`config.mk`:
```
export PLATFORM = ihp-sg13g2
export DESIGN_NAME = z80_bus_sequencer
export DESIGN_NICKNAME = d
export VERILOG_FILES = /design/src/rtl/z80_bus_sequencer_pkg.sv /design/src/rtl/z80_edge_pulse.sv /design/src/rtl/z80_bus_sequencer.sv
export SDC_FILE = /design/constraint.sdc
export NUM_CORES = 1
export LEC_CHECK = 0
export ABC_AREA = 1
export BUFFER_PORTS_ARGS = -buffer_cell sg13g2_buf_2
export CORE_MARGIN = 25
export CORE_UTILIZATION = 32
export CTS_CLUSTER_DIAMETER = 100
export DETAILED_ROUTE_END_ITERATION = 10
export PLACE_DENSITY = 0.55
export SLEW_MARGIN = 20
export SYNTH_ARGS = -nofsm -noshare
export SYNTH_HDL_FRONTEND = slang
export SYNTH_SLANG_ARGS = --single-unit
```
`constraint.sdc`:
```
create_clock -name clk -period 1.1 [get_ports clk]
set_input_delay 0.055 -clock clk [delete_from_list [all_inputs] [get_ports clk]]
set_output_delay 0.055 -clock clk [all_outputs]
set_load 0.02 [all_outputs]
```
`src/rtl/z80_bus_sequencer_pkg.sv`:
```
// Shared types for the Z80 bus sequencer: FSM state encoding, bus-cycle codes and a
// counter sizing helper.
package z80_bus_sequencer_pkg;

  typedef enum logic [1:0] {
    IDLE    = 2'd0,
    FIXED   = 2'd1,
    ACKWAIT = 2'd2,
    DONE    = 2'd3
  } seq_state_e;

  // Bus-cycle type codes; also the bit index of each qualifier in the decode vector.
  typedef enum logic [2:0] {
    CycMr = 3'd0,
    CycOf = 3'd1,
    CycMw = 3'd2,
    CycIr = 3'd3,
    CycIw = 3'd4,
    CycIa = 3'd5
  } cycle_e;

  localparam int unsigned NumQual = 6;

  // The tick counter serves both the fixed wait and the ack timeout.
  function automatic int unsigned cnt_width(input int unsigned ack_timeout,
                                            input int unsigned io_wait);
    int unsigned m;
    m = (ack_timeout > io_wait) ? ack_timeout : io_wait;
    return (m < 1) ? 1 : $clog2(m + 1);
  endfunction

endpackage

```
`src/rtl/z80_edge_pulse.sv`:
```
// Registered rising-edge detector: 'rise' is the combinational edge, 'pulse' its
// one-clock registered copy.
module z80_edge_pulse (
  input  logic clk,
  input  logic rst,
  input  logic level,
  output logic rise,
  output logic pulse
);

  logic prev_q;

  assign rise = level & ~prev_q;

  always_ff @(posedge clk) begin
    if (rst) begin
      prev_q <= 1'b0;
      pulse  <= 1'b0;
    end else begin
      prev_q <= level;
      pulse  <= rise;
    end
  end

endmodule

```
`src/rtl/z80_bus_sequencer.sv`:
```
// Turns Z80 bus controls into one-clock access strobes with latched address/data and
// stretches I/O cycles through wait_n (fixed ticks or ack handshake with timeout).
module z80_bus_sequencer
  import z80_bus_sequencer_pkg::*;
#(
  parameter int unsigned IO_WAIT_TICKS = 0,
  parameter int unsigned ACK_TIMEOUT   = 15
) (
  input  logic        clk,
  input  logic        rst,
  input  logic        clk_enable,
  input  logic        m1_n,
  input  logic        mreq_n,
  input  logic        iorq_n,
  input  logic        rd_n,
  input  logic        wr_n,
  input  logic        rfsh_n,
  input  logic [15:0] A,
  input  logic [7:0]  dout,
  input  logic        io_slow,
  input  logic        io_ack,
  output logic        wait_n,
  output logic        mem_rd_stb,
  output logic        opfetch_stb,
  output logic        mem_wr_stb,
  output logic        io_rd_stb,
  output logic        io_wr_stb,
  output logic        inta_stb,
  output logic [15:0] addr_q,
  output logic [7:0]  wdata_q,
  output logic        timeout_stb
);

  localparam int unsigned CntW = cnt_width(ACK_TIMEOUT, IO_WAIT_TICKS);

  logic [NumQual-1:0] qual;
  logic [NumQual-1:0] rise;
  logic [NumQual-1:0] pulse;
  seq_state_e         state_q;
  logic [CntW-1:0]    cnt_q;
  logic [CntW-1:0]    cnt_inc;
  logic               io_start;

  assign qual[CycMr] = ~mreq_n & ~rd_n & rfsh_n;
  assign qual[CycOf] = qual[CycMr] & ~m1_n;
  assign qual[CycMw] = ~mreq_n & ~wr_n;
  assign qual[CycIr] = ~iorq_n & ~rd_n & m1_n;
  assign qual[CycIw] = ~iorq_n & ~wr_n;
  assign qual[CycIa] = ~iorq_n & ~m1_n;

  for (genvar i = 0; i < NumQual; i++) begin : g_edge
    z80_edge_pulse u_edge (
      .clk  (clk),
      .rst  (rst),
      .level(qual[i]),
      .rise (rise[i]),
      .pulse(pulse[i])
    );
  end

  assign mem_rd_stb  = pulse[CycMr];
  assign opfetch_stb = pulse[CycOf];
  assign mem_wr_stb  = pulse[CycMw];
  assign io_rd_stb   = pulse[CycIr];
  assign io_wr_stb   = pulse[CycIw];
  assign inta_stb    = pulse[CycIa];

  // Saturating increment so a long stall can never wrap back below the limit.
  assign cnt_inc  = (cnt_q == {CntW{1'b1}}) ? cnt_q : cnt_q + CntW'(1);
  assign io_start = rise[CycIr] | rise[CycIw];

  always_ff @(posedge clk) begin
    if (rst) begin
      state_q     <= IDLE;
      cnt_q       <= '0;
      wait_n      <= 1'b1;
      timeout_stb <= 1'b0;
      addr_q      <= '0;
      wdata_q     <= '0;
    end else begin
      timeout_stb <= 1'b0;
      if (|rise) addr_q <= A;
      if (rise[CycMw] | rise[CycIw]) wdata_q <= dout;

      unique case (state_q)
        IDLE: begin
          if (io_start) begin
            cnt_q <= '0;
            if (io_slow && !io_ack) begin
              state_q <= ACKWAIT;
              wait_n  <= 1'b0;
            end else if (!io_slow && (IO_WAIT_TICKS > 0)) begin
              state_q <= FIXED;
              wait_n  <= 1'b0;
            end else begin
              state_q <= DONE;
            end
          end
        end
        FIXED: begin
          if (clk_enable) begin
            cnt_q <= cnt_inc;
            if (cnt_inc >= CntW'(IO_WAIT_TICKS)) begin
              wait_n  <= 1'b1;
              state_q <= DONE;
            end
          end
        end
        ACKWAIT: begin
          // An ack arriving on the expiry tick takes precedence over the timeout.
          if (io_ack) begin
            wait_n  <= 1'b1;
            state_q <= DONE;
          end else if (clk_enable) begin
            cnt_q <= cnt_inc;
            if (cnt_inc >= CntW'(ACK_TIMEOUT)) begin
              wait_n      <= 1'b1;
              timeout_stb <= 1'b1;
              state_q     <= DONE;
            end
          end
        end
        DONE: begin
          if (iorq_n) state_q <= IDLE;
        end
        default: state_q <= IDLE;
      endcase
    end
  end

endmodule

```
==> metrics.md, run 1 <==
| Metric | Value |
|---|---|
| Worst skew pair latency | `roughly 0.23 ns` |
| Gpl congestion | `around 0.48` |
| Clk slew on worst S/H paths | `0.04 ns` |
| Worst r2r src | `state_q[0]$_SDFFE_PP0P_` |
| CP Capture Point | `g_edge[4].u_edge.prev_q$_SDFF_PP0_` |
| Max-slew violation count | `0` |
| Synth-to-Final Area Change | `42.4%` |
| Post-CTS setup buffer count | `0` |
| Worst min-delay path class | `in -> reg` |
| First-pass GRT wire length | `13300 microns` |
| Maximum clock path buffer count | `2` |
| Mapped Cells | `between 200 and 300` |
| Detailed-route wire length per cell | `about 20 microns` |
| Post-route DRC | `0` |
| IO Pins | `between 60 and 70` |
| Worst EP required | `around 1.2 ns` |
| Final Hold Vio Count | `0` |
| Number of global-route vias before repair | `approximately 2.1k` |
| Syn avg cell area | `roughly 15 sq um` |
| Xor/xnor share of the synthesized area | `less than 1%` |
| Yosys warning count | `1` |
| Via count | `~1.9k` |
| Final nets | `between 400 and 500` |
| DRT iter0 DRCs | `96` |
| #FFs+latches synth | `44` |
| Sequential-to-total area share from yosys stat | `between 50% and 60%` |
| WL final | `roughly 8400 microns` |
| Max incr delay on CP | `about 0.4 ns` |
| Main synth FF type | `dfrbpq_1` |
| Cell Area, Synth | `about 3900 sq um` |
| Util after Layout | `between 40% and 50%` |
| CP most frequent cell | `dlygate4sd3_1` |
| H-tree levels | `3` |
| Min-delay src | `A[13]` |
| Chip height | `between 150 and 200 microns` |
| Max Clock Skew | `~0.0067 ns` |
| RR Endpoint | `state_q[1]$_SDFFE_PP0P_` |
| Die footprint | `25500 sq um` |
| Diode count | `0` |
| Final instance area | `approximately 5500 sq um` |
| FF-to-FF path depth | `7` |
| P_leak | `~0.4 uW` |
| Fin crit period | `approximately 1.1 ns` |
| RSZ-0062 raised after global routing | `no` |
| Dpl hpwl | `6430 microns` |
| Startpoint Class | `primary input` |
| Tcrit/Tclk final | `between 90 and 100%` |
| Horiz. Die Dim | `160 microns` |
| Worst slew pin tran | `between 0.15 and 0.2 ns` |
| Initial antenna violation count | `0` |
| Remaining Overflow, GRT | `0` |
| TritonCTS clock tree | `done` |
| Largest net degree at the start of global routing | `9` |
| P per Cell Area | `721 nW/um^2` |
| Root buffer cell | `buf_4` |
| Largest family of logic cells by synthesized area | `simple AND/OR/NAND/NOR gates` |
| Post-synthesis mux area share | `0%` |
| Tapcells | `0` |
| Post-synthesis simple-gate area fraction | `about 28%` |
| Worst VDD drop | `16.8 mV` |
| Gr usage total | `between 4 and 5%` |
| Setup CP Type | `in -> reg` |
| CP cell instances | `dlygate4sd3_1, buf_2, buf_1, nor3_1, dlygate4sd3_1` |
| Complex-gate fraction of the synthesized area | `under 10%` |
| Setup violations, final | `0` |
| Total of max-cap violations | `0` |
| CP max-delay cell | `dlygate4sd3_1` |
| Worst-path maximum fanout | `8` |
| Worst endpoint data arrival time | `roughly 1.2 ns` |
| Routed vias/inst | `4.58` |
| Crit path from | `rst` |
| Cts bufs inserted | `9` |
| Initial Util | `around 33%` |
| Outcome | `complete, no violations` |
| Slew headroom | `92.7%` |
| Std-Cell Rows | `28` |
| Critical Path End Type | `flop` |
| DRT antenna net count | `0` |
| Distinct cells, synth | `19` |
| Fillers | `slightly above 700` |
| Maximum clock rate | `949 MHz` |
| Share of layout cells above drive strength 1 | `19.7%` |
| # clock sinks | `44` |
| Post-DP Area | `approximately 4800 sq um` |
| First-pass DRT Iterations | `4` |
| IO buf count | `66` |
| Flop-to-flop setup slack | `0.14 ns` |
| Max-fanout violation count | `0` |
| TNS Setup | `0 ns` |
| Fin Hold WS | `approximately 0.018 ns` |
| Core area | `about 12000 sq um` |
## logic make-up after synthesis
family,count (synthesis)
AOI/OAI and AO/OA,30
xor gates and xnor gates,1
buffers and inverters,51
DFF,44
other,1
and+or+nand+nor,135
## Yosys cell counts, types with 3 or more instances
cell	instances	share of area [%]
nor2_1	57	11
dfrbpq_1	44	56
inv_1	42	5.9
nand2_1	32	6.0
nand3_1	25	5.9
a21oi_1	16	3.8
o21ai_1	13	3.1
nor3_1	11	2.6
buf_1	5	0.94
and2_1	3	0.71
nor2b_1	3	0.71
## state kept, by name, summed over array words and instances (netlist names)
| name | cells |
|---|---|
| g_edge.u_edge.prev_q | 6 |
| state_q | 2 |
| g_edge.u_edge.pulse | 6 |
| wdata_q | 8 |
| wait_n | 1 |
| cnt_q | 4 |
| addr_q | 16 |
| timeout_stb | 1 |
## area by class of cell
class                   count  area [sq um]  area share, %
multi-input cells         166          1380           25.2
repair buffers            117          1250           22.8
clock buffers               9           131           2.38
flip-flops and latches     44          2160           39.3
inverters                  42           229           4.17
tie cells                  44           319           5.82
clock inverters             4          21.8          0.397
## what timing repair did
action	in CTS	in global routing
hold buffers	28	2
hold endpoints to repair	28	2
gates resized for setup	0	5
endpoints found under the setup margin	0	14
## where the power goes
group	total, uW	switching (uW)	internal (uW)
combinational	858	494	364
sequential	2420	69.0	2360
clock	677	365	312
## through the flow
| step | std cells | power [uW] | setup WS [ns] |
|---|---|---|---|
| 2_1_floorplan | 305 | 2980 | 0.150 |
| 3_3_place_gp | 383 | 3230 | 0.0712 |
| 3_5_place_dp | 383 | 3240 | 0.0612 |
| 4_1_cts | 424 | 3990 | 0.0698 |
| 5_1_grt | 426 | 4210 | 0.000921 |
| 6_report | 426 | 3960 | 0.0462 |
## worst min path at each step
stage	to	slack [ns]	cells after the start
after floorplan	g_edge[2].u_edge.prev_q$_SDFF_PP0_	0.11	1
after global placement	g_edge[2].u_edge.prev_q$_SDFF_PP0_	0.20	2
after detailed placement	g_edge[2].u_edge.prev_q$_SDFF_PP0_	0.20	2
after CTS	addr_q[5]$_SDFFE_PP0P_	0.006	3
after global routing	addr_q[14]$_SDFFE_PP0P_	0.0005	3
final	addr_q[13]$_SDFFE_PP0P_	0.02	3
## layout by cell type (no fill, tap or decap)
master         instances
a21oi_1               16
a21oi_2                1
and2_1                 2
and2_2                 1
and3_1                 1
buf_1                 19
buf_2                 67
buf_4                 10
dfrbpq_1              44
dlygate4sd3_1         30
inv_1                 46
nand2_1               32
nand2_2                2
nand2b_1               1
nand3_1               25
nor2_1                56
nor2_2                 1
nor2b_1                3
nor3_1                 9
nor3_2                 2
o21ai_1               13
tiehi                 44
xnor2_1                1
## metal layers
layer	GRT usage, %	wire, microns	vias up
Metal1	-	-	1134
Metal3	6.90	3400	15
Metal2	12.3	4920	800
Metal4	0	45	0
Metal5	0	0	-
## worst max-delay path, delay by kind of cell
kind | cells | cell delay (ns)
buf+inv | 4 | 1.01
simple gates | 1 | 0.11
Power figures use the tool's default switching activity.
==> run 2, diff against run 1 <==
- SETUP_SLACK_MARGIN: default -> 0.1
==> run 2 against run 1 <==
Compared with the run above:
- routed wire length rose by 3.0%
- power up 2.1%
- global-route usage about the same
- cell area is 3.7% higher
- count of clock-buffer cells in the layout did not move
- critical endpoint is now addr_q[3]$_SDFFE_PP0P_
- die area unchanged
- worst hold slack gained 0.0052 ns
- final cell count is 1.9% higher
- largest cell class unchanged
- via count grew 1.9%
- first-iteration DRC count up 30%
- core utilization is 1.7 points higher
- maximum frequency increased by 11%
- critical path type is now reg -> reg
==> metrics.md, run 2 (synthesis results as in run 1) <==
| Metric | Value |
|---|---|
| Outcome | `complete, no violations` |
| WL final | `8620 microns (+3.0%)` |
| First-pass DRT Iterations | `4 (unchanged)` |
| Std-Cell Rows | `28 (unchanged)` |
| Internal Power | `3090 uW (+1.8%)` |
| Number of global-route vias before repair | `2085 (+0.29%)` |
| Gr usage total | `4.66% (+0.011 points)` |
| Share of layout cells above drive strength 1 | `25.1% (+5.4 points)` |
| Net Switching | `956 uW (+2.9%)` |
| Largest Register | `addr_q` |
| Post-route DRC | `0 (unchanged)` |
| CP max-delay cell | `and2_2` |
| Root buffer cell | `buf_4` |
| IO buf count | `66 (unchanged)` |
| CP cell instances | `nand2b_2, nand2_2, a21oi_2, and2_2, buf_8, nor2_1, nor2_2` |
| Dpl hpwl | `6430 microns (unchanged)` |
| GRT Metal2 Usage | `12.3% (+0.017 points)` |
| Biggest regs | `addr_q (16), wdata_q (8)` |
| Routed length on Metal4 | `74 microns (+64%)` |
| Routed wl Metal3 | `3470 microns (+1.9%)` |
| Worst EP required | `1.21 ns (about the same)` |
| Core area | `11500 sq um (unchanged)` |
| GR peak layer | `Metal2` |
| Die footprint | `25500 sq um (unchanged)` |
| Startpoint Class | `flop` |
| CP Buf/Inv Count | `1 (-3)` |
| GR Metal3 Demand/Resource | `6.92% (+0.027 points)` |
| Post-DP Area | `4820 sq um (unchanged)` |
| Worst slew pin tran | `0.191 ns (+0.00716 ns)` |
| DRT iter0 DRCs | `125 (+30%)` |
| DRT antenna net count | `0 (unchanged)` |
| Worst skew pair latency | `0.23 ns (about the same)` |
| H-tree levels | `3 (unchanged)` |
| Remaining Overflow, GRT | `0 (unchanged)` |
| P per Cell Area | `710 nW/um^2 (-1.5%)` |
| Metal4 Use GR | `0% (unchanged)` |
| Largest net degree at the start of global routing | `9 (unchanged)` |
| Clock power share | `16.6% (-0.5 points)` |
| TritonCTS clock tree | `done` |
| Chip height | `160 microns (unchanged)` |
| Fin crit period | `0.951 ns (-0.103 ns)` |
| Slew headroom | `92.4% (-0.29 points)` |
| Maximum clock path buffer count | `2 (unchanged)` |
| Initial antenna violation count | `0 (unchanged)` |
| DP Worst Slack | `0.0612 ns (unchanged)` |
| Maximum clock rate | `1050 MHz (+11%)` |
| Setup WS post-layout | `0.149 ns (+0.103 ns)` |
| IO Pins | `67 (unchanged)` |
| Gate power share | `23.2% (+1.5 points)` |
| Final Hold Vio Count | `0 (unchanged)` |
| Final instance area | `5690 sq um (+3.7%)` |
| Via count | `1986 (+1.9%)` |
| Tapcells | `0 (unchanged)` |
| Synth-to-Final Area Change | `47.6%` |
| Setup CP Type | `reg -> reg` |
| Commonest non-fill, non-tap cell in the layout | `buf_2` |
| RSZ-0062 raised after global routing | `yes` |
| TNS Setup | `0 ns (unchanged)` |
| Tcrit/Tclk final | `86.4% (-9.4 points)` |
| Number of flip-flops in the largest register | `16 (unchanged)` |
| Clk slew on worst S/H paths | `0.05 ns (about the same)` |
| First-pass GRT wire length | `13400 microns (+0.11%)` |
| Sw frac | `23.6% (+0.19 points)` |
| Setup violations, final | `0 (unchanged)` |
| Detailed-route wire length per cell | `19.9 microns (+1.1%)` |
| Gpl congestion | `0.478 (unchanged)` |
| Most frequent cells in the layout | `71 x buf_2, 49 x nor2_1, 44 x tiehi, 43 x inv_1, 42 x dfrbpq_1` |
| Final nets | `467 (+1.7%)` |
| Cts bufs inserted | `9 (unchanged)` |
| Fillers | `717 (unchanged)` |
| Horiz. Die Dim | `160 microns (unchanged)` |
| Max-slew violation count | `0 (unchanged)` |
| Max-fanout violation count | `0 (unchanged)` |
| Routed vias/inst | `4.58 (about the same)` |
| Power share of the sequential group | `60.2% (-1.0 points)` |
| Diode count | `0 (unchanged)` |
| Worst VDD drop | `14.2 mV (-15%)` |
| Metal2 WL | `5090 microns (+3.3%)` |
| P_leak | `0.391 uW (-2.7%)` |
| Critical Path End Type | `flop` |
| Util after Layout | `49.3% (+1.7 points)` |
| Max incr delay on CP | `0.20 ns (-0.19 ns)` |
| Max Clock Skew | `0.00586 ns (-0.000824 ns)` |
| Worst-path maximum fanout | `7 (-1)` |
| Initial Util | `33.4% (unchanged)` |
| Worst min-delay path class | `in -> reg` |
| # clock sinks | `44 (unchanged)` |
| CP top delay family | `simple AND/OR/NAND/NOR gates` |
| Total of max-cap violations | `0 (unchanged)` |
| Worst endpoint data arrival time | `1.06 ns (-0.10 ns)` |
run 2: final cells by class:
class                   instances  area [sq um]  area share (%)
clock inverters                 4          21.8           0.383
clock buffers                   9           131            2.30
tie cells                      44           319            5.61
multi-input cells             166          1440            25.2
inverters                      42           234            4.11
flip-flops and latches         44          2160            37.9
repair buffers                125          1390            24.4
run 2: tightest hold or removal path: cells and delay by family:
family | cells | cell delay [ns]
buffers and inverters | 1 | 0.06
AND/OR/NAND/NOR | 2 | 0.11
run 2: metrics by stage:
stage / hold WS [ns] / instances / power (uW)
3_5_place_dp: 0.197 / 383 / 3240
2_1_floorplan: 0.113 / 305 / 2980
3_3_place_gp: 0.195 / 383 / 3230
4_1_cts: 0.00602 / 424 / 3990
5_1_grt: 0.000487 / 434 / 4300
6_report: 0.0227 / 434 / 4040
run 2: repair_timing:
| action | 4_1_cts | 5_1_grt |
|---|---|---|
| pin swaps | 0 | 10 |
| setup endpoints to repair | 10 | 28 |
| gates resized for setup | 2 | 33 |
| endpoints found under the hold margin | 28 | 3 |
| setup buffers | 0 | 7 |
| hold buffers | 28 | 3 |
run 2: per-layer routing:
layer,up-vias,share of wire [%]
Metal2,821,59
Metal3,20,40
Metal5,-,0
Metal1,1145,-
Metal4,0,0.86
run 2: path summary, 6_finish.rpt:
check                                startpoint  slack (ns)                                end  depth (start not counted)
min                                       A[14]        0.02            addr_q[14]$_SDFFE_PP0P_                          3
min reg2reg  g_edge[1].u_edge.prev_q$_SDFF_PP0_        0.26  g_edge[1].u_edge.pulse$_SDFF_PP0_                          1
max reg2reg  g_edge[2].u_edge.prev_q$_SDFF_PP0_        0.15             addr_q[3]$_SDFFE_PP0P_                          7
max          g_edge[2].u_edge.prev_q$_SDFF_PP0_        0.15             addr_q[3]$_SDFFE_PP0P_                          7
run 2: power by group through the flow:
stage	clock (uW)	combinational [uW]	sequential, uW
floorplan	0	480	2500
global placement	0	790	2440
detailed placement	0	795	2450
CTS	711	859	2420
global route	782	1070	2440
finish	672	938	2430
